--- src/rtl/cpu_pkg.sv ---
// Shared CPU definitions used by the fetch stage.
//   XLEN / ILEN       : address and instruction widths
//   RESET_PC_DEFAULT  : default PC of the first fetch after reset
//   fetch_state_t     : fetch FSM states
package cpu_pkg;

  localparam int XLEN = 32;
  localparam int ILEN = 32;

  localparam logic [XLEN-1:0] RESET_PC_DEFAULT = 32'h0000_0000;

  // FETCH : may issue a request
  // WAIT  : one request outstanding, its data is wanted
  // DROP  : one request outstanding, its data is stale and is discarded
  typedef enum logic [1:0] {
    FETCH = 2'd0,
    WAIT  = 2'd1,
    DROP  = 2'd2
  } fetch_state_t;

endpackage

--- src/rtl/fetch_fifo.sv ---
// Synchronous FIFO that buffers fetched {pc, instr} pairs.
//   clk, rst     : clock, asynchronous active-low reset
//   i_push/i_data: write an entry
//   i_pop        : remove the head entry
//   i_flush      : empty the FIFO (wins over push and pop)
//   o_data       : head entry, stable while not popped
//   o_empty      : no entries held
//   o_count      : number of entries held (0..DEPTH)
module fetch_fifo #(
  parameter int DEPTH = 2,
  parameter int WIDTH = 64
) (
  input  logic                   clk,
  input  logic                   rst,
  input  logic                   i_push,
  input  logic [WIDTH-1:0]       i_data,
  input  logic                   i_pop,
  input  logic                   i_flush,
  output logic [WIDTH-1:0]       o_data,
  output logic                   o_empty,
  output logic [$clog2(DEPTH):0] o_count
);

  localparam int AW = $clog2(DEPTH);
  localparam int CW = AW + 1;
  // DEPTH is a power of two, so "full" is just the count MSB pattern.
  localparam logic [CW-1:0] CNT_FULL = {1'b1, {AW{1'b0}}};

  logic [DEPTH-1:0][WIDTH-1:0] r_mem;
  logic [AW-1:0]               r_wr;
  logic [AW-1:0]               r_rd;
  logic [CW-1:0]               r_cnt;

  logic w_full;
  logic w_do_push;
  logic w_do_pop;

  assign w_full    = (r_cnt == CNT_FULL);
  assign o_empty   = (r_cnt == '0);
  assign w_do_pop  = i_pop && !o_empty;
  // A push into a full FIFO only makes room if a pop happens in the same cycle.
  assign w_do_push = i_push && (!w_full || w_do_pop);

  assign o_data  = r_mem[r_rd];
  assign o_count = r_cnt;

  always_ff @(posedge clk or negedge rst) begin
    if (!rst) begin
      r_wr  <= '0;
      r_rd  <= '0;
      r_cnt <= '0;
    end else if (i_flush) begin
      r_wr  <= '0;
      r_rd  <= '0;
      r_cnt <= '0;
    end else begin
      if (w_do_push) r_wr <= r_wr + AW'(1);
      if (w_do_pop)  r_rd <= r_rd + AW'(1);
      case ({w_do_push, w_do_pop})
        2'b10:   r_cnt <= r_cnt + CW'(1);
        2'b01:   r_cnt <= r_cnt - CW'(1);
        default: r_cnt <= r_cnt;
      endcase
    end
  end

  // Storage needs no reset; the pointers decide what is visible.
  always_ff @(posedge clk) begin
    if (w_do_push && !i_flush) r_mem[r_wr] <= i_data;
  end

endmodule

--- src/rtl/fetch_unit.sv ---
// Instruction fetch stage.
// Owns the PC, issues one word read at a time to instruction memory
// (req/gnt/rvalid), buffers returned {pc, instr} pairs and hands them to
// decode with valid/ready. A redirect from execute flushes the buffer and
// turns any outstanding read into a dropped one.
//   clk, rst                    : clock, asynchronous active-low reset
//   imem_req/imem_addr/imem_gnt : request channel (req&gnt = accepted)
//   imem_rvalid/imem_rdata      : response channel
//   redirect_valid/redirect_pc  : new PC from execute, low two bits ignored
//   if_valid/if_ready           : decode handshake
//   if_instr/if_pc              : head instruction and its PC
module fetch_unit
  import cpu_pkg::*;
#(
  parameter logic [XLEN-1:0] RESET_PC   = RESET_PC_DEFAULT,
  parameter int              FIFO_DEPTH = 2
) (
  input  logic            clk,
  input  logic            rst,
  output logic            imem_req,
  output logic [XLEN-1:0] imem_addr,
  input  logic            imem_gnt,
  input  logic            imem_rvalid,
  input  logic [ILEN-1:0] imem_rdata,
  input  logic            redirect_valid,
  input  logic [XLEN-1:0] redirect_pc,
  output logic            if_valid,
  input  logic            if_ready,
  output logic [ILEN-1:0] if_instr,
  output logic [XLEN-1:0] if_pc
);

  localparam int CW = $clog2(FIFO_DEPTH) + 1;

  fetch_state_t    r_state;
  logic [XLEN-1:0] r_pc;
  logic [XLEN-1:0] r_req_pc;   // PC of the outstanding request
  logic            r_en;       // low during reset and for the first cycle after

  logic                 w_issue;
  logic                 w_push;
  logic                 w_pop;
  logic                 w_empty;
  logic [CW-1:0]        w_count;
  logic [XLEN+ILEN-1:0] w_head;
  logic                 w_unused_rpc;

  // Space is reserved at issue time: count cannot grow while a read is
  // outstanding, so the response always has a slot.
  assign imem_req  = r_en && (r_state == FETCH) && (w_count < CW'(FIFO_DEPTH));
  assign imem_addr = r_pc;
  assign w_issue   = imem_req && imem_gnt;

  assign w_push   = (r_state == WAIT) && imem_rvalid && !redirect_valid;
  assign if_valid = !w_empty && !redirect_valid;
  assign w_pop    = if_valid && if_ready;

  assign if_pc    = w_head[XLEN+ILEN-1:ILEN];
  assign if_instr = w_head[ILEN-1:0];

  assign w_unused_rpc = ^redirect_pc[1:0];

  fetch_fifo #(
    .DEPTH (FIFO_DEPTH),
    .WIDTH (XLEN + ILEN)
  ) u_fifo (
    .clk     (clk),
    .rst     (rst),
    .i_push  (w_push),
    .i_data  ({r_req_pc, imem_rdata}),
    .i_pop   (w_pop),
    .i_flush (redirect_valid),
    .o_data  (w_head),
    .o_empty (w_empty),
    .o_count (w_count)
  );

  always_ff @(posedge clk or negedge rst) begin
    if (!rst) begin
      r_state  <= FETCH;
      r_pc     <= RESET_PC;
      r_req_pc <= '0;
      r_en     <= 1'b0;
    end else begin
      r_en <= 1'b1;
      if (redirect_valid) begin
        // Redirect beats everything; whatever is in flight becomes stale.
        r_pc <= {redirect_pc[XLEN-1:2], 2'b00};
        case (r_state)
          FETCH:   r_state <= w_issue     ? DROP  : FETCH;
          WAIT:    r_state <= imem_rvalid ? FETCH : DROP;
          DROP:    r_state <= imem_rvalid ? FETCH : DROP;
          default: r_state <= FETCH;
        endcase
      end else begin
        case (r_state)
          FETCH: if (w_issue) begin
            r_req_pc <= r_pc;
            r_pc     <= r_pc + 32'd4;
            r_state  <= WAIT;
          end
          WAIT:    if (imem_rvalid) r_state <= FETCH;
          DROP:    if (imem_rvalid) r_state <= FETCH;
          default: r_state <= FETCH;
        endcase
      end
    end
  end

  // A response with nothing outstanding is a memory protocol violation.
  a_no_rvalid_in_fetch: assert property (
    @(posedge clk) disable iff (!rst) !(imem_rvalid && (r_state == FETCH))
  );

endmodule

--- config.mk ---
export PLATFORM = asap7
export DESIGN_NAME = fetch_unit
export DESIGN_NICKNAME = d
export VERILOG_FILES = /design/src/rtl/cpu_pkg.sv /design/src/rtl/fetch_fifo.sv /design/src/rtl/fetch_unit.sv
export SDC_FILE = /design/constraint.sdc
export NUM_CORES = 1
export LEC_CHECK = 0
export BUFFER_PORTS_ARGS = -buffer_cell BUFx2_ASAP7_75t_R
export CORE_MARGIN = 1.5
export CORE_UTILIZATION = 40
export CORNER = BC
export CTS_BUF_LIST = BUFx4_ASAP7_75t_R BUFx8_ASAP7_75t_R
export DETAILED_ROUTE_END_ITERATION = 10
export HOLD_SLACK_MARGIN = 10.0
export PLACE_DENSITY = 0.66
export SLEW_MARGIN = 5
export SYNTH_ARGS = -nofsm -noshare
export SYNTH_HDL_FRONTEND = slang
export SYNTH_SLANG_ARGS = --single-unit
--- constraint.sdc ---
# times in ps, capacitances in fF
create_clock -name clk -period 192 [get_ports clk]
set_clock_uncertainty 5 [all_clocks]
set_input_delay 28.8 -clock clk [delete_from_list [all_inputs] [get_ports clk]]
set_output_delay 28.8 -clock clk [all_outputs]
set_load 1 [all_outputs]
* Word level (Yosys, flattened, before mapping)
Index checks and enable logic that the tools add are counted.
Cells by class: equal/unequal tests 7, reduce and logical (&&, ||, !) cells 26, add/sub/neg operators 5, bitwise gates (word level) 1, muxes and demuxes 21, $lt $le $gt $ge 4
Operator list (number):
- two-way mux 64 bit | 3
- bitwise mux 128 bit | 1
- two-way mux 32 bit | 3
- demux 64 bit (select 1 bit) | 1
- adder 32 x 3 -> 32 bit (second input constant) | 1
- two-way mux 2 bit | 6
- one-hot mux 2 bit (2 select lines) | 3
- logical AND 1 bit | 11
- nonzero test 2 bit | 4
- equality test 2 bit (second input constant) | 3
- equality test 2 x 1 -> 1 bit (second input constant) | 2
- zero test 2 bit | 2
- less-than comparator 1 x 2 -> 1 bit (second input constant) | 2
- two-way mux 1 bit | 4
- AND reduction 2 bit | 2
- zero test 1 bit | 3
- inequality test 3 x 1 -> 1 bit (second input constant) | 1
- inequality test 3 bit (second input constant) | 1
- AND reduction 3 bit | 1
- nonzero test 3 bit | 1
- adder 1 bit (second input constant) | 2
- adder 2 x 1 -> 2 bit (second input constant) | 1
- less-than comparator 2 bit (second input constant) | 1
- OR reduction 2 bit | 1
- other kinds (4) | 4
Word-level totals: register bits 199, input port bits 70, word-level logic and storage cells 73

* Logic depth before layout (Yosys ltp)
Gate-level depths: netlist of run 1.
depth after elaboration 10, gate-level depth with buffers 8

* Hierarchy
Synthesis of run 1 repeated with hierarchy kept, for this count alone.
Second synthesis, totals: cell total of the unflattened synthesis 1106, area, all modules 140.391 µm²
By module, submodules not included:
- fetch_fifo | area each 89.069 µm², seq. area each 38.841 µm², instances 1, cells each 733
- fetch_unit | area each 51.322 µm², seq. area each 23.882 µm², instances 1, cells each 373

* Worst setup path before layout of run 1
Ideal clock, no wire load.
path type register to register, start point register r_pc[4] (netlist: imem_addr[4]), end point register r_pc[12] (netlist: imem_addr[12]), arrival time 200.6 ps, path slack -28.2 ps, setup time 14.6 ps, cell stages (with the launch flop) 7, clock period less this slack 220.2 ps, cell sequence DFFASRHQNx1 > OR5x1 > OR5x1 > BUFx6f > OR4x1 > XNOR2x1 > AO21x2
Between the ends: longest elaborated chain between the ends 4
RTL lines:
- from (decl) | RTL line fetch_unit.sv:36 | logic [XLEN-1:0] r_pc;
- from (signal assigned) | RTL line fetch_unit.sv:88 | r_pc <= {redirect_pc[XLEN-1:2], 2'b00};
- from (signal assigned) | RTL line fetch_unit.sv:99 | r_pc <= r_pc + 32'd4;
- adder 32 x 3 -> 32 bit | RTL line fetch_unit.sv:99
- two-way mux 32 bit | RTL line fetch_unit.sv:97 | FETCH: if (w_issue) begin
- two-way mux 32 bit | RTL line fetch_unit.sv:96 | case (r_state)
- two-way mux 32 bit | RTL line fetch_unit.sv:86 | if (redirect_valid) begin
Every way passes these cells. The select of a mux whose other input is x is not followed. A chain may end at the register's enable or synchronous reset.

* Final worst setup path of run 1
start point register u_fifo.r_rd, end point output if_instr[19]
Between the ends: longest elaborated chain between the ends 2
RTL lines:
- from (decl) | RTL line fetch_fifo.sv:31 | logic [AW-1:0] r_rd;
- from (signal assigned) | RTL line fetch_fifo.sv:58 | if (w_do_pop) r_rd <= r_rd + AW'(1);
- two-way mux 64 bit (not written as such) (2 in series) | RTL line fetch_fifo.sv:44 | assign o_data = r_mem[r_rd];
- to (decl) | RTL line fetch_unit.sv:29 | output logic [ILEN-1:0] if_instr,
Every way passes these cells. The select of a mux whose other input is x is not followed.

==> flow_summary.json, run 1 <==
{
  "synth_ff_type": "DFFHQNx1",
  "power_switching_mw": 1.52,
  "synthDistinctLibCells": 33,
  "grt_max_degree": 37,
  "num_io_pins": 168,
  "setup_viol": 248,
  "comb_power_share_pct": 30.9,
  "cts.clk_slew.worst_paths_ps": 17,
  "worstPathMaxFanout": 10,
  "cts.sinks": 191,
  "p_per_area_mw_per_mm2": 24500,
  "final_nets": 1583,
  "criticalPathCategory": "reg -> out",
  "ys_ff_latch": 191,
  "cts_tree": "built",
  "num_vias": 10565,
  "max_cap_viol_count": 0,
  "p_int_mw": 3.29,
  "finalCritPeriodShare_pct": 123,
  "end_kind": "output pin",
  "leakage_nw": 148,
  "core_sq_um": 321,
  "areaGrowthSynthToFinish_pct": 50.3,
  "route.detailed.drc": 0,
  "diodes": 0,
  "slew_headroom_pct": 76.2,
  "grt_first_pass_wirelength_mm": 5.00,
  "grt_pass1_vias": 9723,
  "ys_warn_count": 1,
  "stdcell_count": 1658,
  "startpoint_type": "flop",
  "route.final.wire_length_mm": 3.35,
  "arrival_ps": 202,
  "overflow": 0,
  "drive_above_1_share_pct": 62.3,
  "ant_nets": 0,
  "clock_latency_ps": 62,
  "grtUsageTotal_pct": 8.79,
  "drt_pre_antenna_iters": 3,
  "async_reset_ff_share_pct": 35.1,
  "vdd_drop_max_mv": 8.41,
  "io_buffers": 161,
  "synth_cells": 964,
  "worst_slew_pin_slew_ps": 76.2,
  "worstPathRequired_ps": 158,
  "vias_per_cell": 6.37,
  "status": "complete, but fails checks",
  "place_inst": 1344,
  "avgSynthCellArea_sq_um": 0.135,
  "seqPwrFrac_pct": 46.5,
  "finalHoldViolations": 0,
  "die_area_sq_um": 443,
  "grt_setup_unrepaired": "yes",
  "switching_share_pct": 31.5,
  "fin_crit_ps": 235,
  "reg2reg_setup_slack_ps": -27,
  "dpl.hpwl_mm": 2.08,
  "failed_checks": "negative setup slack",
  "hp-class": "in -> async",
  "synth_seq_area_share_pct": 47.2,
  "dieHeight_um": 21.1,
  "drv_slew": 0,
  "cts_buffers": 17,
  "setup_ws_ps": -43.5,
  "die_w_um": 21.1,
  "routabilityCongestion": 0.542,
  "pwr-share-clk_pct": 22.6,
  "synth_area_sq_um": 130,
  "holdWs_ps": 12.8,
  "drt_iter0_drc": 132,
  "wl_per_cell_um": 2.02,
  "htreeDepth": 4,
  "start_util_pct": 40.6,
  "fmax_ghz": 4.25,
  "rows": 66,
  "clock_path_buffers": 2,
  "root_buffer": "BUFx4"
}
## final timing paths
check                                      startpoint                         end  cells past startpoint
max                           u_fifo.r_rd$_DFFE_PN0P_                if_instr[19]                      4
max in group asynchronous                         rst     r_req_pc[7]$_DFFE_PN0P_                      5
max reg2reg                  imem_addr[2]$_DFFE_PN0P_    imem_addr[8]$_DFFE_PN0P_                      7
min in group clk                       imem_rdata[30]  u_fifo.r_mem[30]$_DFFE_PP_                      5
min                                               rst   imem_addr[26]$_DFFE_PN0P_                      5
min reg2reg                u_fifo.r_mem[46]$_DFFE_PP_  u_fifo.r_mem[46]$_DFFE_PP_                      1
## area by class of cell
type	count	area, sq um
Multi-Input combinational cell	609	68.6
Sequential cell	191	61.6
Inverter	102	4.77
Tap cell	132	3.85
Clock inverter	15	2.38
Tie cell	72	3.15
Fill cell	1577	125
Clock buffer	17	2.90
Timing Repair Buffer	520	48.8
## registers in the layout, summed over array words and instances, names as in the netlist
name,cells
r_state,2
u_fifo.r_mem,124
r_req_pc,30
r_en,1
u_fifo.o_count,2
u_fifo.r_rd,1
imem_addr,30
u_fifo.r_wr,1
## synthesized netlist by cell type, types with 10 or more instances
library cell	n	area, sq um
AND2x2	87	7.61
XNOR2x2	14	2.25
AOI21x1	30	3.50
OR3x1	16	1.40
NAND2x1	156	13.6
AND3x1	11	0.962
OA21x2	158	16.1
OR4x1	19	1.94
DFFHQNx1	124	36.2
BUFx2	52	3.79
DFFASRHQNx1	67	25.4
OR5x1	10	1.17
AO21x1	61	5.34
INVx1	101	4.42
## what timing repair did
action | in CTS | in global routing
pin swaps | 36 | 34
setup endpoints to repair | 250 | 265
endpoints found under the hold margin | 142 | 1
gates resized for setup | 138 | 148
hold buffers | 208 | 1
setup buffers | 21 | 25
cloned | 24 | 11
## cell families after synthesis
family                 count (synthesis)  share of synthesized area [%]
XOR/XNOR                              23                           2.92
AO/OA/AOI/OAI                        267                           20.9
flip-flops                           191                           47.2
buffers and inverters                165                           7.18
other                                  2                         0.0671
AND/OR/NAND/NOR                      316                           21.7
## power groups by stage
stage                     clock, mW  sequential [mW]  combinational (mW)
final                          1.09             2.23                1.48
after global routing           1.14             2.25                1.56
after CTS                      1.10             2.18                1.42
after detailed placement          0             2.21                1.27
after global placement            0             2.21                1.26
after floorplan                   0             2.19               0.880
## metrics by stage
stage               cell area (sq um)  setup slack [ps]  setup TNS [ps]  power, mW  utilization [%]
floorplan                         138             -20.7            -723       3.07                -
global placement                  156             -20.6           -1226       3.47             48.4
detailed placement                156             -19.2           -1383       3.48             48.4
CTS                               187             -40.1           -3823       4.70             58.0
global route                      196             -49.3           -6199       4.95             61.0
finish                            196             -43.5           -5080       4.81             61.0
## placed cells by master (no fill, tap or decap), types with 3 or more instances in the layout
cell         netlist  layout
BUFx2             52     354
OA21x2           158     158
DFFHQNx1         124     124
NAND2x2            0      91
INVx1            101      83
BUFx3              8      82
TIEHIx1            1      68
DFFASRHQNx1       67      67
NAND2x1          156      65
AO21x1            61      61
AND2x4             0      54
BUFx6f             2      46
AND2x2            87      33
BUFx12f            0      32
AOI21x1           30      30
OR4x1             19      19
INVx2              1      18
BUFx8              0      16
XNOR2x2           14      14
OR3x1             16      13
AND3x1            11       9
OR2x2              9       9
OR5x1             10       9
OAI21x1            9       9
XNOR2x1            8       8
OR3x2              3       7
BUFx4f             0       5
TIELOx1            1       4
INVx5              0       4
INVx6              0       4
INVx3              0       3
AND3x4             0       3
OA211x2            3       3
## routing by layer
metal / track usage [%] / vias to the layer above / wire length, um
M1: - / 4137 / -
M2: 19.9 / 5778 / 1270
M3: 18.3 / 575 / 1680
M4: 3.13 / 75 / 333
M5: 1.43 / 0 / 59
M6: 0 / 0 / 0
M7: 0 / - / 0
## critical path: stages, from the launching register on
cell	delay (ps)
DFFASRHQNx1	47
BUFx6f	22
BUFx4	31
OA21x2	19
BUFx2	14
(Power assumes the default switching activity.)
==> run 2: changes to the inputs <==
--- a/config.mk
+++ b/config.mk
@@ -10,8 +10,9 @@
 export CORE_UTILIZATION = 40
 export CORNER = BC
 export CTS_BUF_LIST = BUFx4_ASAP7_75t_R BUFx8_ASAP7_75t_R
+export CTS_CLUSTER_DIAMETER = 20
 export DETAILED_ROUTE_END_ITERATION = 10
-export HOLD_SLACK_MARGIN = 10.0
+export HOLD_SLACK_MARGIN = 8.0
 export PLACE_DENSITY = 0.66
 export SLEW_MARGIN = 5
 export SYNTH_ARGS = -nofsm -noshare
==> constraint.sdc (replaced) <==
# times in ps, capacitances in fF
create_clock -name clk -period 192 [get_ports clk]
set_clock_uncertainty 5 [all_clocks]
set_input_delay 9.6 -clock clk [delete_from_list [all_inputs] [get_ports clk]]
set_output_delay 9.6 -clock clk [all_outputs]
set_load 1 [all_outputs]
==> flow_summary.json, run 2 (same netlist as run 1, synthesis figures left out) <==
{
  "status": "complete, but fails checks",
  "failed_checks": "negative setup slack",
  "cts.sinks": 191,
  "cts_buffers": 17,
  "comb_power_share_pct": 32.0,
  "hp-class": "in -> reg",
  "leakage_nw": 148,
  "fmax_ghz": 4.54,
  "core_sq_um": 321,
  "switching_share_pct": 30.5,
  "start_util_pct": 40.6,
  "setup_ws_ps": -28.3,
  "rows": 66,
  "grt_max_degree": 68,
  "critPathMaxStageDelay_ps": 50,
  "hold_path_end": "imem_addr[16]$_DFFE_PN0P_",
  "grt_pass1_vias": 9939,
  "die_w_um": 21.1,
  "vdd_drop_max_mv": 8.40,
  "critical_path.cell_chain": "BUFx6f, BUFx12f, NAND2x1, OA21x2, BUFx2",
  "clock_latency_ps": 62,
  "route.final.wire_length_mm": 3.56,
  "cts.clk_slew.worst_paths_ps": 18,
  "dpl.hpwl_mm": 2.03,
  "drive_above_1_share_pct": 62.5,
  "fin_crit_ps": 220,
  "areaGrowthSynthToFinish_pct": 52.9,
  "p_int_mw": 3.32,
  "reg2reg_setup_slack_ps": -26,
  "grtUsagem2_pct": 21.2,
  "grt_setup_unrepaired": "yes",
  "finalCritPeriodShare_pct": 115,
  "worstPathRequired_ps": 177,
  "seqPwrFrac_pct": 46.5,
  "p_per_area_mw_per_mm2": 24000,
  "dieHeight_um": 21.1,
  "r2r-start": "r_state[1]$_DFFE_PN0P_",
  "worst_r2r_path_depth": 7,
  "busiest_layer": "M2",
  "r2r-end": "imem_addr[26]$_DFFE_PN0P_",
  "layout_common_cells": "453 x BUFx2, 158 x OA21x2, 124 x DFFHQNx1, 100 x INVx1",
  "critPathBufInv": 3,
  "diodes": 0,
  "wl_per_cell_um": 2.04,
  "drv_slew": 0,
  "arrival_ps": 206,
  "routabilityCongestion": 0.538,
  "die_area_sq_um": 443,
  "route.detailed.drc": 0,
  "overflow": 0,
  "pwr-share-clk_pct": 21.6,
  "drt_iter0_drc": 151,
  "grtUsagem4_pct": 2.83,
  "whs_path_depth": 7,
  "path_delay_family": "buffers and inverters",
  "grtUsageTotal_pct": 9.31,
  "min_from": "redirect_pc[16]",
  "clock_path_buffers": 2,
  "largest_reg_flops": 124,
  "tns_ps": -3998,
  "power_switching_mw": 1.46,
  "num_vias": 11116,
  "use_m3_pct": 19.4,
  "worstPathMaxFanout": 14,
  "final_common_cell": "BUFx2",
  "criticalPathCategory": "reg -> out",
  "ant_nets": 0,
  "drt_pre_antenna_iters": 4,
  "startpoint_type": "flop",
  "worst_slew_pin_slew_ps": 229,
  "final_nets": 1671,
  "cts_tree": "built",
  "crit_slowest_cell": "DFFASRHQNx1",
  "root_buffer": "BUFx4",
  "regMostFlops": "u_fifo.r_mem",
  "setup_viol": 247,
  "end_kind": "output pin",
  "io_buffers": 161,
  "finalHoldViolations": 0,
  "grt_first_pass_wirelength_mm": 5.27,
  "htreeDepth": 4,
  "holdWs_ps": 12.1,
  "slew_headroom_pct": 28.4,
  "vias_per_cell": 6.37,
  "num_io_pins": 168,
  "max_cap_viol_count": 0
}
==> run 2: changes by cell type in the layout (fill, tap and decap cells not counted), moves of 4 or more <==
cell | previous run | this run
AND2x2 | 33 | 44
INVx2 | 18 | 4
NAND2x2 | 91 | 78
AND2x4 | 54 | 43
INVx6 | 4 | 0
BUFx12f | 32 | 27
INVx1 | 83 | 100
BUFx4 | 2 | 6
NAND2x1 | 65 | 78
BUFx3 | 82 | 70
BUFx2 | 354 | 453
BUFx6f | 46 | 50
==> run 2: metrics by stage <==
step / power, mW / util [%] / cells / setup slack, ps / instance area [sq um]
2_1_floorplan: 3.07 / - / 1034 / -20.7 / 138
3_3_place_gp: 3.46 / 48.2 / 1339 / -23.8 / 155
3_5_place_dp: 3.48 / 48.2 / 1339 / -25.8 / 155
4_1_cts: 4.72 / 59.6 / 1700 / -24.8 / 191
5_1_grt: 4.93 / 62.0 / 1746 / -38.2 / 199
6_report: 4.79 / 62.0 / 1746 / -28.3 / 199
==> run 2: worst max-delay path by stage <==
stage                        startpoint                   endpoint  slack [ps]  cells past startpoint
6_report        u_fifo.r_rd$_DFFE_PN0P_                if_instr[6]         -28                      5
5_1_grt         u_fifo.r_rd$_DFFE_PN0P_                if_instr[6]         -38                      5
4_1_cts        imem_addr[4]$_DFFE_PN0P_  imem_addr[12]$_DFFE_PN0P_         -25                      6
3_5_place_dp   imem_addr[6]$_DFFE_PN0P_  imem_addr[26]$_DFFE_PN0P_         -26                      5
3_3_place_gp   imem_addr[6]$_DFFE_PN0P_  imem_addr[26]$_DFFE_PN0P_         -24                      5
2_1_floorplan  imem_addr[4]$_DFFE_PN0P_  imem_addr[12]$_DFFE_PN0P_         -21                      6
==> run 2: worst register-to-register path: stages, from the launching register on <==
cell and delay (ps):
DFFASRHQNx1 47, BUFx3 19, NAND2x2 7, OR4x2 42, BUFx6f 19, OR5x1 28
XNOR2x2 22, AO21x1 13
==> run 2: what timing repair did <==
action	4_1_cts	5_1_grt
pin swaps	52	15
cloned	24	14
setup buffers	20	14
gates resized for setup	152	85
setup endpoints to repair	229	250
hold endpoints to repair	167	22
hold buffers	285	22
==> run 2: cell type report <==
type / instances / area (sq um)
clock buffers: 19 / 3.11
multi-input cells: 610 / 67.4
repair buffers: 607 / 54.3
clock inverters: 13 / 1.52
flip-flops and latches: 191 / 61.6
well taps: 132 / 3.85
inverters: 102 / 4.49
fillers: 1507 / 122
tie cells: 72 / 3.15
==> run 2: power by group through the flow <==
stage | clock network [mW] | logic [mW] | registers (mW)
global placement | 0 | 1.26 | 2.21
CTS | 1.04 | 1.48 | 2.19
floorplan | 0 | 0.880 | 2.19
finish | 1.03 | 1.53 | 2.22
detailed placement | 0 | 1.27 | 2.21
global route | 1.09 | 1.60 | 2.24
==> run 2: per-layer routing <==
layer / routed length, um / part of all wire (%)
M4: 358 / 10
M6: 0 / 0
M3: 1820 / 51
M7: 0 / 0
M2: 1320 / 37
M5: 63 / 1.8
==> run 3: changes to the inputs <==
--- a/config.mk
+++ b/config.mk
@@ -6,6 +6,7 @@
 export NUM_CORES = 1
 export LEC_CHECK = 0
 export BUFFER_PORTS_ARGS = -buffer_cell BUFx2_ASAP7_75t_R
+export CORE_ASPECT_RATIO = 0.75
 export CORE_MARGIN = 1.5
 export CORE_UTILIZATION = 40
 export CORNER = BC
==> flow_summary.json, run 3 (same netlist as run 1, synthesis figures left out) <==
{
  "num_vias": 11143,
  "ant_nets": 0,
  "regMostFlops": "u_fifo.r_mem",
  "die_w_um": 23.8,
  "hp-class": "in -> async",
  "largest_reg_flops": 124,
  "rows": 57,
  "route.detailed.drc": 0,
  "clock_latency_ps": 62,
  "dpl.hpwl_mm": 2.14,
  "areaGrowthSynthToFinish_pct": 53.9,
  "finalHoldViolations": 0,
  "io_buffers": 161,
  "arrival_ps": 264,
  "grt_pass1_vias": 10144,
  "setup_ws_ps": -30.3,
  "overflow": 0,
  "grtUsageTotal_pct": 9.24,
  "htreeDepth": 4,
  "end_kind": "flop",
  "cts.sinks": 191,
  "criticalPathCategory": "reg -> reg",
  "tns_ps": -3168,
  "drt_iter0_drc": 192,
  "vias_per_cell": 6.44,
  "clock_path_buffers": 2,
  "route.final.wire_length_mm": 3.55,
  "fmax_ghz": 4.50,
  "grt_max_degree": 37,
  "cts_buffers": 17,
  "max_cap_viol_count": 0,
  "dieHeight_um": 18.6,
  "diodes": 0,
  "startpoint_type": "flop",
  "worstPathMaxFanout": 6,
  "grt_setup_unrepaired": "yes",
  "p_per_area_mw_per_mm2": 23900,
  "placed_area_sq_um": 155,
  "failed_checks": "negative setup slack",
  "final_common_cell": "BUFx2",
  "start_util_pct": 40.7,
  "layout_common_cells": "461 x BUFx2, 158 x OA21x2, 124 x DFFHQNx1, 99 x INVx1, 80 x NAND2x1",
  "final_area_sq_um": 201,
  "finalCritPeriodShare_pct": 116,
  "vdd_drop_max_mv": 8.23,
  "nFillCells": 1612,
  "routabilityCongestion": 0.550,
  "setup_viol": 231,
  "status": "complete, but fails checks",
  "core_sq_um": 320,
  "slew_headroom_pct": 62.1,
  "cts.clk_slew.worst_paths_ps": 15,
  "grt_first_pass_wirelength_mm": 5.21,
  "die_area_sq_um": 444,
  "drt_pre_antenna_iters": 4,
  "drive_above_1_share_pct": 62.4,
  "drv_slew": 0,
  "multi_input_area_sq_um": 68.1,
  "cts_tree": "built",
  "wl_per_cell_um": 2.05,
  "leakage_nw": 151,
  "root_buffer": "BUFx4",
  "worst_slew_pin_slew_ps": 121,
  "fin_crit_ps": 222,
  "final_nets": 1674,
  "seq_area_sq_um": 61.6,
  "num_io_pins": 168,
  "worstPathRequired_ps": 233
}
==> run 3: cell count changes in the layout (fill, tap and decap cells not counted), sizes merged <==
cell,before,now
BUF,626,631
OR3,22,21
AND3,12,11
==> run 3: final cells by class <==
class / count / share of cell area (%)
clock inverters: 13 / 0.763
inverters: 102 / 2.25
well taps: 114 / 1.66
multi-input cells: 608 / 33.9
repair buffers: 612 / 27.6
flip-flops and latches: 191 / 30.7
tie cells: 72 / 1.57
clock buffers: 19 / 1.58
==> run 3: repair_timing <==
action / in CTS / in global routing
hold endpoints to repair: 197 / 23
gates resized for setup: 113 / 111
setup buffers: 21 / 17
cloned: 21 / 8
setup endpoints to repair: 205 / 246
pin swaps: 44 / 42
hold buffers: 282 / 28
==> run 3: critical path: stages (launching register included) <==
cell	delay, ps
DFFASRHQNx1	44
OR5x1	44
OR5x1	40
BUFx6f	18
BUFx6f	14
OAI21x1	8
AND3x1	20
AO21x1	13
==> run 3: metrics by stage <==
stage	utilization, %	hold slack, ps	total power, mW	cells	setup slack [ps]
floorplan	-	-12.3	3.07	1034	-20.7
global placement	48.5	18.7	3.46	1326	-17.5
detailed placement	48.5	18.7	3.47	1326	-19.9
CTS	59.6	-19.4	4.73	1682	-24.5
global route	62.7	8.56	4.94	1731	-35.8
finish	62.7	9.06	4.79	1731	-30.3
==> run 3: worst paths after layout <==
check / endpoint / depth (start not counted) / slack [ps] / start
max: imem_addr[9]$_DFFE_PN0P_ / 7 / -30 / imem_addr[4]$_DFFE_PN0P_
min reg2reg: u_fifo.r_mem[49]$_DFFE_PP_ / 1 / 31 / u_fifo.r_mem[49]$_DFFE_PP_
min: r_req_pc[24]$_DFFE_PN0P_ / 6 / 9 / rst
min in group clk: imem_addr[21]$_DFFE_PN0P_ / 7 / 12 / redirect_pc[21]
max in group asynchronous: imem_addr[9]$_DFFE_PN0P_ / 7 / 108 / rst
max reg2reg: imem_addr[9]$_DFFE_PN0P_ / 7 / -30 / imem_addr[4]$_DFFE_PN0P_
==> run 3: where the power goes <==
group          internal, mW  switching, mW
Clock                 0.468          0.586
Sequential             1.88          0.347
Combinational         0.982          0.531
==> run 3: per-layer routing <==
layer / global-route usage, % / routed length, um / vias to the layer above
M7: 0 / 0 / -
M6: 0 / 0 / 0
M5: 2.46 / 129 / 0
M4: 3.01 / 352 / 123
M3: 18.0 / 1700 / 671
M2: 21.9 / 1360 / 6032
M1: - / - / 4317
